[config.mk]
export PLATFORM = ihp-sg13g2
export DESIGN_NAME = ex_muldiv_unit_flat
export DESIGN_NICKNAME = d
export VERILOG_FILES = /design/src/rtl/ex_muldiv_unit_if.sv /design/src/rtl/ex_muldiv_unit.sv /design/src/flat_wrapper.sv
export SDC_FILE = /design/constraint.sdc
export NUM_CORES = 1
export LEC_CHECK = 0
export BUFFER_PORTS_ARGS = -buffer_cell sg13g2_buf_2
export CORE_MARGIN = 25
export CORE_UTILIZATION = 55
export CTS_CLUSTER_SIZE = 7
export DETAILED_ROUTE_END_ITERATION = 7
export MAX_ROUTING_LAYER = Metal4
export PLACE_DENSITY = 0.73
export SLEW_MARGIN = 20
export SYNTH_ARGS = -nofsm -noshare
export SYNTH_HDL_FRONTEND = slang
export SYNTH_SLANG_ARGS = --single-unit
[constraint.sdc]
create_clock -name clk -period 4.4 [get_ports clk]
set_input_delay 0.22 -clock clk [delete_from_list [all_inputs] [get_ports clk]]
set_output_delay 0.22 -clock clk [all_outputs]
set_load 0.005 [all_outputs]
[src/rtl/ex_muldiv_unit_if.sv]
// ----------------------------------------------------------------------------
// ex_muldiv_unit_if
//   Groups the EX-stage handshake between the pipeline and the iterative
//   RV32M multiply/divide unit.
//
//   master : pipeline side. Drives the request (flush, start, op, operands,
//            rd_in) and receives stall/done/result/rd_out.
//   slave  : the muldiv unit.
//
//   flush   pipeline redirect; kills any in-flight op
//   start   EX holds a valid M-extension op this cycle
//   op      funct3 of the M op
//   src_a   rs1 operand (post-forwarding)
//   src_b   rs2 operand (post-forwarding)
//   rd_in   destination register of the op
//   stall   freeze front of pipeline while the unit is busy
//   done    one-cycle pulse; result/rd_out valid
//   result  op result
//   rd_out  destination register of the completed op
// ----------------------------------------------------------------------------
interface ex_muldiv_unit_if #(
  parameter int XLEN = 32
);
  logic            flush;
  logic            start;
  logic [2:0]      op;
  logic [XLEN-1:0] src_a;
  logic [XLEN-1:0] src_b;
  logic [4:0]      rd_in;
  logic            stall;
  logic            done;
  logic [XLEN-1:0] result;
  logic [4:0]      rd_out;

  modport master (
    output flush, start, op, src_a, src_b, rd_in,
    input  stall, done, result, rd_out
  );

  modport slave (
    input  flush, start, op, src_a, src_b, rd_in,
    output stall, done, result, rd_out
  );
endinterface

[src/rtl/ex_muldiv_unit.sv]
// ----------------------------------------------------------------------------
// ex_muldiv_unit
//   Iterative RV32M multiply/divide unit for the EX stage. Executes MUL,
//   MULH, MULHSU, MULHU, DIV, DIVU, REM and REMU one bit per cycle on operand
//   magnitudes, then applies the result sign on the final iteration.
//
//   Sequencing: IDLE -> CALC (XLEN cycles) -> DONE -> IDLE.
//   Divide-by-zero and signed overflow bypass CALC and complete one cycle
//   after acceptance.
//
// Ports
//   clk   in  rising-edge clock
//   rst   in  asynchronous active-low reset
//   bus   ex_muldiv_unit_if.slave (request in, stall/done/result/rd_out out)
// ----------------------------------------------------------------------------
module ex_muldiv_unit #(
  parameter int XLEN = 32
) (
  input  logic                  clk,
  input  logic                  rst,
  ex_muldiv_unit_if.slave       bus
);

  localparam int CW = $clog2(XLEN + 1);

  localparam logic [2:0] OP_MUL    = 3'b000;
  localparam logic [2:0] OP_MULH   = 3'b001;
  localparam logic [2:0] OP_MULHSU = 3'b010;
  localparam logic [2:0] OP_DIV    = 3'b100;
  localparam logic [2:0] OP_REM    = 3'b110;

  localparam logic [XLEN-1:0] MOST_NEG = {1'b1, {(XLEN-1){1'b0}}};

  typedef enum logic [1:0] {
    IDLE = 2'd0,
    CALC = 2'd1,
    DONE = 2'd2
  } state_t;

  state_t          state;
  logic [CW-1:0]   count;
  logic [2:0]      op_q;
  logic [4:0]      rd_q;
  logic            neg_q;     // negate the final selected result
  logic [XLEN-1:0] opnd_q;    // multiplicand (mul) or divisor (div) magnitude
  logic [XLEN-1:0] acc_hi;    // product high half / partial remainder
  logic [XLEN-1:0] acc_lo;    // multiplier bits / dividend-quotient shift
  logic            done_q;
  logic [XLEN-1:0] result_q;
  logic [4:0]      rd_out_q;

  // --------------------------------------------------------------------------
  // Acceptance decode (only meaningful in IDLE with start high)
  // --------------------------------------------------------------------------
  logic            is_div;
  logic            a_signed;
  logic            b_signed;
  logic            sign_a;
  logic            sign_b;
  logic [XLEN-1:0] mag_a;
  logic [XLEN-1:0] mag_b;
  logic            neg_in;
  logic            div_zero;
  logic            div_ovf;
  logic            special;
  logic [XLEN-1:0] special_res;

  always_comb begin
    // NOTE: every signal written here gets a value on every path first, so no latch is inferred.
    is_div      = bus.op[2];
    a_signed    = (bus.op == OP_MUL) || (bus.op == OP_MULH) || (bus.op == OP_MULHSU) ||
                  (bus.op == OP_DIV) || (bus.op == OP_REM);
    b_signed    = (bus.op == OP_MUL) || (bus.op == OP_MULH) ||
                  (bus.op == OP_DIV) || (bus.op == OP_REM);
    sign_a      = a_signed & bus.src_a[XLEN-1];
    sign_b      = b_signed & bus.src_b[XLEN-1];
    mag_a       = sign_a ? -bus.src_a : bus.src_a;
    mag_b       = sign_b ? -bus.src_b : bus.src_b;
    // Remainder takes the dividend's sign; quotient and product take sa^sb.
    neg_in      = (is_div && bus.op[1]) ? sign_a : (sign_a ^ sign_b);
    div_zero    = is_div && (bus.src_b == '0);
    div_ovf     = is_div && !bus.op[0] && (bus.src_a == MOST_NEG) && (bus.src_b == '1);
    special     = div_zero || div_ovf;
    special_res = '0;
    if (div_zero) begin
      special_res = bus.op[1] ? bus.src_a : '1;
    end else if (div_ovf) begin
      special_res = bus.op[1] ? '0 : MOST_NEG;
    end
  end

  // --------------------------------------------------------------------------
  // One iteration of shift-add multiply or restoring divide
  // --------------------------------------------------------------------------
  logic [XLEN:0]     mul_sum;
  logic [XLEN:0]     div_shift;
  logic [XLEN:0]     div_diff;
  logic              div_ge;
  logic [XLEN-1:0]   nxt_hi;
  logic [XLEN-1:0]   nxt_lo;
  logic [2*XLEN-1:0] prod;
  logic [2*XLEN-1:0] prod_s;
  logic [XLEN-1:0]   div_raw;
  logic [XLEN-1:0]   final_res;

  always_comb begin
    // Multiply: add multiplicand into the high half when the current
    // multiplier bit is set, then shift the whole {carry, hi, lo} right.
    mul_sum   = {1'b0, acc_hi} + (acc_lo[0] ? {1'b0, opnd_q} : '0);
    // Divide: shift the next dividend bit into the partial remainder and
    // subtract the divisor; the borrow bit tells whether it fit.
    div_shift = {acc_hi, acc_lo[XLEN-1]};
    div_diff  = div_shift - {1'b0, opnd_q};
    div_ge    = ~div_diff[XLEN];

    if (op_q[2]) begin
      nxt_hi = div_ge ? div_diff[XLEN-1:0] : div_shift[XLEN-1:0];
      nxt_lo = {acc_lo[XLEN-2:0], div_ge};
    end else begin
      nxt_hi = mul_sum[XLEN:1];
      nxt_lo = {mul_sum[0], acc_lo[XLEN-1:1]};
    end

    prod    = {nxt_hi, nxt_lo};
    prod_s  = neg_q ? -prod : prod;
    div_raw = op_q[1] ? nxt_hi : nxt_lo;

    if (op_q[2]) begin
      final_res = neg_q ? -div_raw : div_raw;
    end else if (op_q[1:0] == 2'b00) begin
      final_res = prod_s[XLEN-1:0];
    end else begin
      final_res = prod_s[2*XLEN-1:XLEN];
    end
  end

  // --------------------------------------------------------------------------
  // Control FSM and datapath registers
  // --------------------------------------------------------------------------
  always_ff @(posedge clk or negedge rst) begin
    // NOTE: sequential state uses non-blocking assignments so every register samples pre-edge values.
    if (!rst) begin
      // NOTE: the datapath registers are few and cheap, so they are reset with the control state.
      state    <= IDLE;
      count    <= '0;
      op_q     <= '0;
      rd_q     <= '0;
      neg_q    <= 1'b0;
      opnd_q   <= '0;
      acc_hi   <= '0;
      acc_lo   <= '0;
      done_q   <= 1'b0;
      result_q <= '0;
      rd_out_q <= '0;
    end else if (bus.flush) begin
      // Redirect wins over everything, including a start in the same cycle.
      state  <= IDLE;
      count  <= '0;
      done_q <= 1'b0;
    end else begin
      unique case (state)
        IDLE: begin
          done_q <= 1'b0;
          if (bus.start) begin
            op_q   <= bus.op;
            rd_q   <= bus.rd_in;
            neg_q  <= neg_in;
            count  <= CW'(XLEN);
            acc_hi <= '0;
            if (is_div) begin
              opnd_q <= mag_b;
              acc_lo <= mag_a;
            end else begin
              opnd_q <= mag_a;
              acc_lo <= mag_b;
            end
            if (special) begin
              result_q <= special_res;
              rd_out_q <= bus.rd_in;
              done_q   <= 1'b1;
              state    <= DONE;
            end else begin
              state <= CALC;
            end
          end
        end

        CALC: begin
          acc_hi <= nxt_hi;
          acc_lo <= nxt_lo;
          count  <= count - 1'b1;
          if (count == CW'(1)) begin
            result_q <= final_res;
            rd_out_q <= rd_q;
            done_q   <= 1'b1;
            state    <= DONE;
          end
        end

        DONE: begin
          // Any start seen here is re-presented by ID/EX in the next IDLE.
          done_q <= 1'b0;
          state  <= IDLE;
        end

        default: begin
          done_q <= 1'b0;
          state  <= IDLE;
        end
      endcase
    end
  end

  // Stall drops in DONE so the pipeline advances and EX/MEM captures result.
  assign bus.stall  = ((state == IDLE) && bus.start) || (state == CALC);
  assign bus.done   = done_q;
  assign bus.result = result_q;
  assign bus.rd_out = rd_out_q;

endmodule
[src/flat_wrapper.sv]
// flat-port wrapper written by rule: the top's interface ports become plain ports
module ex_muldiv_unit_flat 
#(
  parameter int XLEN = 32
)
  (clk, rst, bus_flush, bus_start, bus_op, bus_src_a, bus_src_b, bus_rd_in, bus_stall, bus_done, bus_result, bus_rd_out);
  ex_muldiv_unit_if #(.XLEN(XLEN)) bus_i ();
  input  logic clk;
  input  logic rst;
  input wire logic [$bits(bus_i.flush)-1:0] bus_flush;
  input wire logic [$bits(bus_i.start)-1:0] bus_start;
  input wire logic [$bits(bus_i.op)-1:0] bus_op;
  input wire logic [$bits(bus_i.src_a)-1:0] bus_src_a;
  input wire logic [$bits(bus_i.src_b)-1:0] bus_src_b;
  input wire logic [$bits(bus_i.rd_in)-1:0] bus_rd_in;
  output wire logic [$bits(bus_i.stall)-1:0] bus_stall;
  output wire logic [$bits(bus_i.done)-1:0] bus_done;
  output wire logic [$bits(bus_i.result)-1:0] bus_result;
  output wire logic [$bits(bus_i.rd_out)-1:0] bus_rd_out;
  assign bus_i.flush = bus_flush;
  assign bus_i.start = bus_start;
  assign bus_i.op = bus_op;
  assign bus_i.src_a = bus_src_a;
  assign bus_i.src_b = bus_src_b;
  assign bus_i.rd_in = bus_rd_in;
  assign bus_stall = bus_i.stall;
  assign bus_done = bus_i.done;
  assign bus_result = bus_i.result;
  assign bus_rd_out = bus_i.rd_out;
  ex_muldiv_unit #(.XLEN(XLEN)) u_core (.clk(clk), .rst(rst), .bus(bus_i));
endmodule
==> results.cfg, run 1 <==
[run_status]
outcome = finished with violations
violations = max-fanout violations

[global_route]
grt_util_metal4_pct = 0.8598
grt_busiest_layer = Metal2
grtUsagemetal2_pct = 29.37
grt_pass1_vias = 21676
grt_use_metal3_pct = 22.01
grt_max_degree = 17
antenna_found_initial = 0
gr-total-overflow = 0
track_usage_pct = 17.78
grt_pass1_wl_um = 144700

[cts]
cts-root-buf = buf_8
post_cts_resize_count = 0
clk_latency_ns = 0.39
cts.sinks = 151
clkTransAtPathRegs_ns = 0.03
clockBufferDepth = 3
htree_num_levels = 5
numCtsBuffers = 49
tritoncts = done

[critical_path]
crit_slowest_cell = a221oi_1
critPathBufInv = 5
crit_type = reg -> reg
path_cells = buf_1, nand2b_1, a21oi_1, a21oi_1, a221oi_1, and3_1, a221oi_1, buf_1, buf_1, nand4_1, xnor2_1, mux2_1, nor4_2, nand4_1, buf_2, buf_1, nor2_1, nand4_1, nor2_1, or3_1, nand4_1, o21ai_1, a221oi_1, a21oi_1
crit_family = simple AND/OR/NAND/NOR gates
crit_arrival_ns = 4.33
crit_fanout = 8
worstPathRequired_ns = 4.66
cp-end-kind = register
rr_startpoint = u_core.opnd_q[3]$_DFFE_PN0P_
critPathLaunch = u_core.opnd_q[3]$_DFFE_PN0P_
max_stage_delay_ns = 0.27
crit_path_start_kind = register

[yosys]
ys_seq_elements = 151
ys_seq_area_share_pct = 20.46
yosysWarnings = 1
ys_top_cells_by_count = nand2_1 (366), o21ai_1 (351), buf_1 (302)
synth_compound_area_share_pct = 22.71
synth_comb_area_leader = simple AND/OR/NAND/NOR gates
synth_area_mm2 = 0.03615
synth_cells = 3123
syn_nets = 3199
yosysTopAreaCellShare_pct = 20.46
ys_dominant_reg_cell = dfrbpq_1
synthMuxAreaShare_pct = 4.839
yosysMostFrequentCell = nand2_1
avgSynthCellArea_um2 = 11.58
ys_types = 39
synth_area_leaders = dfrbpq_1 (20%), o21ai_1 (8.8%), nand2_1 (7.3%), a21oi_1 (6.7%), buf_1 (6.1%)
yosys.area_share.simple_pct = 31.62
yosys.area.top_type = dfrbpq_1
synthXorXnorAreaFrac_pct = 7.951

[detailed_routing]
dr_total_vias = 22631
drc = 0
firstDrtPassIters = 5
dr_wl_metal4_um = 7681
avgRoutedWirePerCell_um = 29.52
drtIter0Drc = 1870
via_per_inst = 7.072
metal3_length_um = 45740
ant_nets = 0
wl_um = 94460
wl_metal2_um = 41040

[cells_and_area]
syn_to_final_growth_pct = 3.448
drive_gt1_share_pct = 6.063
antenna_cells = 0
final_nets = 3269

[power]
clock_power_share_pct = 12.4
comb_power_share_pct = 63.2
p_per_area_mw_per_mm2 = 343.7
sw_frac_of_total_pct = 48.03
seqPwrFrac_pct = 24.4
peakVddDrop_uv = 6999
p_int_mw = 6.678
p_leak_nw = 1883
p_sw_mw = 6.174

[die]
dieArea_mm2 = 0.09387
initial_utilization_pct = 55.79
taps = 0
fp.dieW_um = 306.4
rows = 67
io_pins = 115
core-area_mm2 = 0.06479
die_y_um = 306.4

[job]
drv_cap = 0

[timing]
whs_ns = 0.04103
tns_ns = 0
tightest_slew_ns = 0.4822
layout_setup_ws_ns = 0.3323
rsz0062_at_grt = no
fin_skew_ns = 0.01220
slew_headroom_pct = 80.77
setup-violations-final = 0
max_freq_mhz = 245.8
slew_viol_final = 0
period_share_pct = 92.45
hold_viol = 0
drv_fanout = 1
layout_min_cycle_time_ns = 4.068

[placement]
portBuffers = 114
place_hpwl_um = 78360
pre_cts_ws_ns = 0.08980
globalplace.congestion = 0.6951

[hold_path]
worstHoldStart = bus_rd_in[0]
hp-class = in -> reg
## layout make-up
cell class | instances | area (um2)
fillers | 3742 | 27400
repair buffers | 439 | 3431
clock buffers | 49 | 1504
inverters | 136 | 747.5
multi-input cells | 2416 | 24270
flip-flops and latches | 151 | 7397
clock inverters | 9 | 48.99
## what timing repair did
| item | in CTS | in global routing |
|---|---|---|
| setup buffers | 0 | 2 |
| setup endpoints to repair | 0 | 2 |
| hold buffers | 1 | 2 |
| hold endpoints to repair | 1 | 2 |
## logic make-up after synthesis
| logic type | count (synthesis) |
|---|---|
| mux | 92 |
| buf+inv | 556 |
| flops | 151 |
| compound gates | 825 |
| simple gates | 1301 |
| xor+xnor | 198 |
## layout by cell type (no fill, tap or decap), types with 19 or more instances in the layout
| master | instances |
|---|---|
| mux2_1 | 88 |
| a221oi_1 | 66 |
| nor3_1 | 89 |
| nor2b_1 | 55 |
| and3_1 | 30 |
| inv_1 | 141 |
| nor4_1 | 34 |
| and2_1 | 50 |
| buf_8 | 33 |
| o21ai_1 | 351 |
| xnor2_1 | 143 |
| nand2b_1 | 84 |
| and4_1 | 25 |
| or4_1 | 19 |
| a22oi_1 | 81 |
| or2_1 | 45 |
| xor2_1 | 55 |
| dfrbpq_1 | 151 |
| nand3_1 | 100 |
| buf_2 | 120 |
| buf_1 | 316 |
| or3_1 | 24 |
| a21o_1 | 57 |
| nor2_1 | 291 |
| a21oi_1 | 267 |
| nand4_1 | 59 |
| nand2_1 | 366 |
## layer usage
layer	share of wire [%]	vias up
Metal1	-	10896
Metal2	43	10516
Metal3	48	1219
Metal4	8.1	0
Metal5	0	-
## registers in the layout, indices dropped and copies added (netlist names), 2 cells and up
signal	flops
u_core.count	6
u_core.state	2
u_core.bus.result	32
u_core.bus.rd_out	5
u_core.opnd_q	32
u_core.acc_hi	32
u_core.rd_q	5
u_core.acc_lo	32
u_core.op_q	3
## final timing paths
| path | cells after the start | slack (ns) | to |
|---|---|---|---|
| worst max-delay path | 24 | 0.33 | u_core.bus.result[26]$_DFFE_PN0P_ |
| worst min-delay path | 2 | 0.04 | u_core.rd_q[0]$_DFFE_PN0P_ |
| worst max register to register | 24 | 0.33 | u_core.bus.result[26]$_DFFE_PN0P_ |
| worst min register to register | 2 | 0.28 | u_core.bus.rd_out[0]$_DFFE_PN0P_ |
| max in group asynchronous | 6 | 2.81 | u_core.acc_lo[6]$_DFFE_PN0P_ |
| min in group asynchronous | 2 | 0.40 | u_core.rd_q[1]$_DFFE_PN0P_ |
## power by group through the flow
stage	Clock (mW)	Sequential, mW	Combinational (mW)
2_1_floorplan	0	2.81	6.45
3_3_place_gp	0	3.11	7.68
3_5_place_dp	0	3.13	7.83
4_1_cts	1.59	3.12	7.89
5_1_grt	1.66	3.19	8.85
6_report	1.59	3.14	8.12
## worst register-to-register path, stage by stage, from the launching register on
cell and delay, ns:
dfrbpq_1 0.22, buf_1 0.16, nand2b_1 0.13, a21oi_1 0.09, a21oi_1 0.12, a221oi_1 0.17, and3_1 0.12, a221oi_1 0.27
buf_1 0.23, buf_1 0.17, nand4_1 0.14, xnor2_1 0.16, mux2_1 0.23, nor4_2 0.26, nand4_1 0.16, buf_2 0.12
buf_1 0.10, nor2_1 0.19, nand4_1 0.24, nor2_1 0.14, or3_1 0.12, nand4_1 0.11, o21ai_1 0.10, a221oi_1 0.13
a21oi_1 0.09
## stage by stage
step	cell area, um2	instances	utilization [%]	total power, mW
after CTS	37350	3196	57.64	12.61
after detailed placement	35780	3137	55.22	10.96
final	37400	3200	57.72	12.85
after floorplan	36150	3123	-	9.256
after global routing	37400	3200	57.72	13.70
after global placement	35780	3137	55.22	10.79
Power figures use the tool's default switching activity.
==> run 2, diff against run 1 <==
--- a/config.mk
+++ b/config.mk
@@ -10,8 +10,10 @@
 export CORE_UTILIZATION = 55
 export CTS_CLUSTER_SIZE = 7
 export DETAILED_ROUTE_END_ITERATION = 7
+export GPL_ROUTABILITY_DRIVEN = 0
+export HOLD_SLACK_MARGIN = 0.1
 export MAX_ROUTING_LAYER = Metal4
-export PLACE_DENSITY = 0.73
+export PLACE_DENSITY = 0.76
 export SLEW_MARGIN = 20
 export SYNTH_ARGS = -nofsm -noshare
 export SYNTH_HDL_FRONTEND = slang
==> constraint.sdc (replaced) <==
create_clock -name clk -period 3.45 [get_ports clk]
set_input_delay 0.1725 -clock clk [delete_from_list [all_inputs] [get_ports clk]]
set_output_delay 0.1725 -clock clk [all_outputs]
set_load 0.005 [all_outputs]
==> run 2 against run 1 <==
Compared with the run above:
- first-iteration DRC count is 31% higher
- sequential cell count stayed put
- critical path type unchanged
- global-route usage is 0.79 points higher
- sequential share of layout area is 1.5 points lower
- worst hold slack better by 0.10 ns
- via count is 8.0% higher
- the run ends with max-fanout violations, negative setup slack unresolved
- sequential power is 27% higher
- fmax is 8.9% higher
- utilization is 4.9 points higher
==> results.cfg, run 2 (synthesized netlist as in run 1, its figures left out) <==
[run_status]
outcome = finished with violations
violations = max-fanout violations, negative setup slack

[critical_path]
crit_fanout = 7
worstPathRequired_ns = 3.70
rr_startpoint = u_core.opnd_q[4]$_DFFE_PN0P_
cp-end-kind = register
crit_arrival_ns = 3.99
crit_path_start_kind = register
crit_type = reg -> reg
critPathLaunch = u_core.opnd_q[4]$_DFFE_PN0P_
reg2reg_slack_ns = -0.29

[timing]
fin_skew_ns = 0.01250
setup-violations-final = 17
whs_ns = 0.1408
tns_ns = -2.923
hold_viol = 0
layout_min_cycle_time_ns = 3.736
max_freq_mhz = 267.7
slew_headroom_pct = 82.95
period_share_pct = 108.3
tightest_slew_ns = 0.4276
layout_setup_ws_ns = -0.2857
drv_fanout = 1
slew_viol_final = 0
rsz0062_at_grt = yes

[die]
core-area_mm2 = 0.06479
fp.dieW_um = 306.4
initial_utilization_pct = 55.79
die_y_um = 306.4
rows = 67
taps = 0
io_pins = 115
dieArea_mm2 = 0.09387

[cts]
numCtsBuffers = 49
clk_latency_ns = 0.38
clockBufferDepth = 3
cts.sinks = 151
clkTransAtPathRegs_ns = 0.03
cts-root-buf = buf_8
htree_num_levels = 5
tritoncts = done

[global_route]
gr-total-overflow = 0
grt_pass1_vias = 22673
track_usage_pct = 18.58
grt_pass1_wl_um = 151600
grt_max_degree = 17
antenna_found_initial = 0

[placement]
place_hpwl_um = 81080
dp_cells = 3379
pre_cts_ws_ns = -0.2492
portBuffers = 114
dpl-instance-area_mm2 = 0.03785

[detailed_routing]
drtIter0Drc = 2452
ant_nets = 0
drc = 0
wl_um = 99730
firstDrtPassIters = 5
dr_total_vias = 24442
via_per_inst = 6.934
avgRoutedWirePerCell_um = 28.29

[power]
p_per_area_mw_per_mm2 = 439.3
peakVddDrop_uv = 12240
p_leak_nw = 1749
power_mw = 17.82

[hold_path]
hp-class = in -> reg
worstHoldStart = bus_src_a[12]

[cells_and_area]
final_common_cell = buf_1
fin_util_pct = 62.60
final_cell_area_mm2 = 0.04056
fill_cells = 3454
syn_to_final_growth_pct = 12.21
antenna_cells = 0
final_nets = 3594
drive_gt1_share_pct = 9.220
final_cells = 3525
layout_common_cells = buf_1 (562), nand2_1 (362), o21ai_1 (351), nor2_1 (282), a21oi_1 (251)

[job]
drv_cap = 0
==> run 2: final timing paths <==
check / endpoint / cells past startpoint
max: u_core.bus.result[29]$_DFFE_PN0P_ / 27
min: u_core.acc_lo[12]$_DFFE_PN0P_ / 4
max reg2reg: u_core.bus.result[29]$_DFFE_PN0P_ / 27
min reg2reg: u_core.bus.result[4]$_DFFE_PN0P_ / 2
max in group asynchronous: u_core.opnd_q[23]$_DFFE_PN0P_ / 5
min in group asynchronous: u_core.bus.rd_out[0]$_DFFE_PN0P_ / 2
==> run 2: where the power goes <==
part / switching (mW) / total [mW] / internal, mW
combinational: 7.18 / 11.8 / 4.61
clock: 0.664 / 2.05 / 1.38
sequential: 0.552 / 3.98 / 3.42
==> run 2: worst max-delay path, cell delays in order, from the launching register on <==
cell	delay, ns
dfrbpq_2	0.19
nand2b_2	0.12
a21o_1	0.12
or4_1	0.22
a221oi_1	0.17
buf_4	0.15
nand3_1	0.14
nand4_1	0.11
buf_8	0.11
buf_8	0.07
nand3_1	0.11
buf_8	0.11
o21ai_1	0.13
buf_1	0.11
a21oi_2	0.07
nor4_2	0.19
nand4_1	0.22
buf_4	0.14
nor4_2	0.14
nand4_1	0.16
buf_4	0.12
nor3_2	0.09
buf_2	0.11
nor2_2	0.03
xnor2_1	0.11
a21oi_1	0.09
mux2_2	0.17
o21ai_1	0.10
==> run 2: cell type report <==
cell class / instances / area [um2] / share of cell area [%]
timing repair buffer: 764 / 6303 / 15.54
clock buffer: 49 / 1504 / 3.708
inverter: 136 / 747.5 / 1.843
clock inverter: 9 / 48.99 / 0.1208
multi-input combinational: 2416 / 24540 / 60.50
sequential: 151 / 7417 / 18.29
==> run 2: metal layers <==
layer / wire length [um] / up-vias / track usage [%]
Metal3: 46170 / 1553 / 21.82
Metal1: - / 11552 / -
Metal5: 0 / - / -
Metal2: 44110 / 11337 / 32.15
Metal4: 9456 / 0 / 0.9053
==> run 2: repair_timing <==
item                       4_1_cts  5_1_grt
hold endpoints to repair        20        0
hold buffers                    11        0
setup endpoints to repair       13       22
pin swaps                       41       69
gates resized for setup         29       54
setup buffers                   61       29
==> run 3, diff against run 2 <==
--- a/config.mk
+++ b/config.mk
@@ -7,13 +7,12 @@
 export LEC_CHECK = 0
 export BUFFER_PORTS_ARGS = -buffer_cell sg13g2_buf_2
 export CORE_MARGIN = 25
-export CORE_UTILIZATION = 55
+export CORE_UTILIZATION = 29
 export CTS_CLUSTER_SIZE = 7
 export DETAILED_ROUTE_END_ITERATION = 7
 export GPL_ROUTABILITY_DRIVEN = 0
 export HOLD_SLACK_MARGIN = 0.1
 export MAX_ROUTING_LAYER = Metal4
-export PLACE_DENSITY = 0.76
 export SLEW_MARGIN = 20
 export SYNTH_ARGS = -nofsm -noshare
 export SYNTH_HDL_FRONTEND = slang
==> run 3 against run 2 <==
Compared with the run above:
- the run still ends with max-fanout violations, negative setup slack unresolved
- clock skew rose by 0.013 ns
- via count shrank 3.4%
- worst hold slack better by 0.029 ns
- largest cell class unchanged
- routed wire length is 2.9% higher
==> results.cfg, run 3 (synthesized netlist as in run 1, its figures left out) <==
[critical_path]
crit_type = reg -> reg
reg2reg_slack_ns = -0.20
rr_startpoint = u_core.acc_hi[11]$_DFFE_PN0P_
crit_slowest_cell = dfrbpq_1
reg2reg_depth = 25
setup.worst_path.end = u_core.bus.result[30]$_DFFE_PN0P_
worstPathRequired_ns = 3.64
critPathBufInv = 6
cpMostUsedCell = buf_1
crit_cells = 25
crit_fanout = 8
max_stage_delay_ns = 0.26
r2r-end = u_core.bus.result[30]$_DFFE_PN0P_
crit_family = simple AND/OR/NAND/NOR gates
critPathLaunch = u_core.acc_hi[11]$_DFFE_PN0P_
crit_path_start_kind = register
cp-end-kind = register
crit_arrival_ns = 3.84

[global_route]
grt_use_metal3_pct = 13.20
gr-total-overflow = 0
grtUsagemetal2_pct = 19.14
grt_pass1_vias = 22688
grt_util_metal4_pct = 0.1655
antenna_found_initial = 0
track_usage_pct = 11.02
grt_max_degree = 17
grt_pass1_wl_um = 153500
grt_busiest_layer = Metal2

[timing]
period_share_pct = 105.7
slew_viol_final = 0
drv_fanout = 1
rsz0062_at_grt = yes
setup-violations-final = 18
layout_min_cycle_time_ns = 3.647
slew_headroom_pct = 76.59
hold_viol = 0
fin_skew_ns = 0.02544
max_freq_mhz = 274.2
tightest_slew_ns = 0.5871
layout_setup_ws_ns = -0.1967

[detailed_routing]
firstDrtPassIters = 5
metal3_length_um = 47260
via_per_inst = 6.535
wl_um = 102600
avgRoutedWirePerCell_um = 28.40
drc = 0
dr_total_vias = 23611
wl_metal2_um = 49490
dr_wl_metal4_um = 5853
drtIter0Drc = 1772
ant_nets = 0

[cts]
tritoncts = done
htree_num_levels = 5
clkTransAtPathRegs_ns = 0.02
numCtsBuffers = 49
cts-root-buf = buf_16
clockBufferDepth = 3
clk_latency_ns = 0.31
cts.sinks = 151

[die]
initial_utilization_pct = 29.19
taps = 0
io_pins = 115
core-area_mm2 = 0.1239
rows = 93
die_y_um = 403.1
dieArea_mm2 = 0.1625
fp.dieW_um = 403.1

[cells_and_area]
final_common_cell = buf_1
multiInputGateArea_mm2 = 0.02455
syn_to_final_growth_pct = 15.70
fill_cells = 8321
antenna_cells = 0
drive_gt1_share_pct = 9.189
final_cells = 3613
layout_common_cells = buf_1 (640), nand2_1 (361), o21ai_1 (351), nor2_1 (279), a21oi_1 (254)
final_nets = 3682
seq_area_mm2 = 0.007401

[power]
p_leak_nw = 5313
peakVddDrop_uv = 19880
power_mw = 18.60
p_per_area_mw_per_mm2 = 444.7

[placement]
portBuffers = 114
dp_cells = 3501
place_hpwl_um = 85090

[run_status]
violations = max-fanout violations, negative setup slack
outcome = finished with violations

[hold_path]
hp-class = in -> reg

[job]
drv_cap = 0
-- run 3: final cells by class --
class	count	share of cell area (%)
Clock buffer	49	5.314
Sequential cell	151	17.69
Inverter	136	1.787
Multi-Input combinational cell	2416	58.69
Clock inverter	9	0.1171
Timing Repair Buffer	852	16.39
-- run 3: worst min-delay path by stage --
stage	startpoint	cells past startpoint	endpoint	slack, ns
floorplan	rst	0	u_core.acc_hi[0]$_DFFE_PN0P_	0.27
global placement	u_core.bus.result[10]$_DFFE_PN0P_	2	u_core.bus.result[10]$_DFFE_PN0P_	0.27
detailed placement	u_core.bus.result[9]$_DFFE_PN0P_	2	u_core.bus.result[9]$_DFFE_PN0P_	0.28
CTS	bus_src_a[29]	5	u_core.bus.result[29]$_DFFE_PN0P_	0.14
global route	bus_src_a[26]	5	u_core.bus.result[26]$_DFFE_PN0P_	0.10
finish	bus_op[0]	3	u_core.op_q[0]$_DFFE_PN0P_	0.17
-- run 3: per-stage QoR --
stage | cell area (um2) | hold WS, ns | setup slack [ns] | TNS (ns) | utilization (%)
global route | 41830 | 0.1010 | -0.3653 | -4.703 | 33.77
global placement | 38740 | 0.2711 | -0.1158 | -0.4040 | 31.28
CTS | 41460 | 0.1449 | -0.06645 | -0.2593 | 33.47
floorplan | 36150 | 0.2695 | 0.08697 | 0 | -
detailed placement | 38740 | 0.2784 | -0.1680 | -0.6665 | 31.28
finish | 41830 | 0.1700 | -0.1967 | -1.493 | 33.77
-- run 3: metal layers --
metal	part of all wire [%]	vias to the layer above
Metal5	0	-
Metal4	5.7	0
Metal3	46	859
Metal2	48	11032
Metal1	-	11720
-- run 3: repair_timing --
action	4_1_cts	5_1_grt
setup buffers	36	18
pin swaps	39	68
endpoints found under the hold margin	13	0
hold buffers	7	0
resized for setup	16	55
setup endpoints to repair	13	24
gates cloned	0	0
-- run 3: tightest hold or removal path, cell delays in order --
cell	delay, ns
buf_2	0.08
inv_1	0.09
o21ai_1	0.08
-- run 3: power by group --
group	switching, mW	internal [mW]
registers	0.493	3.42
clock network	0.786	2.06
logic	7.17	4.66
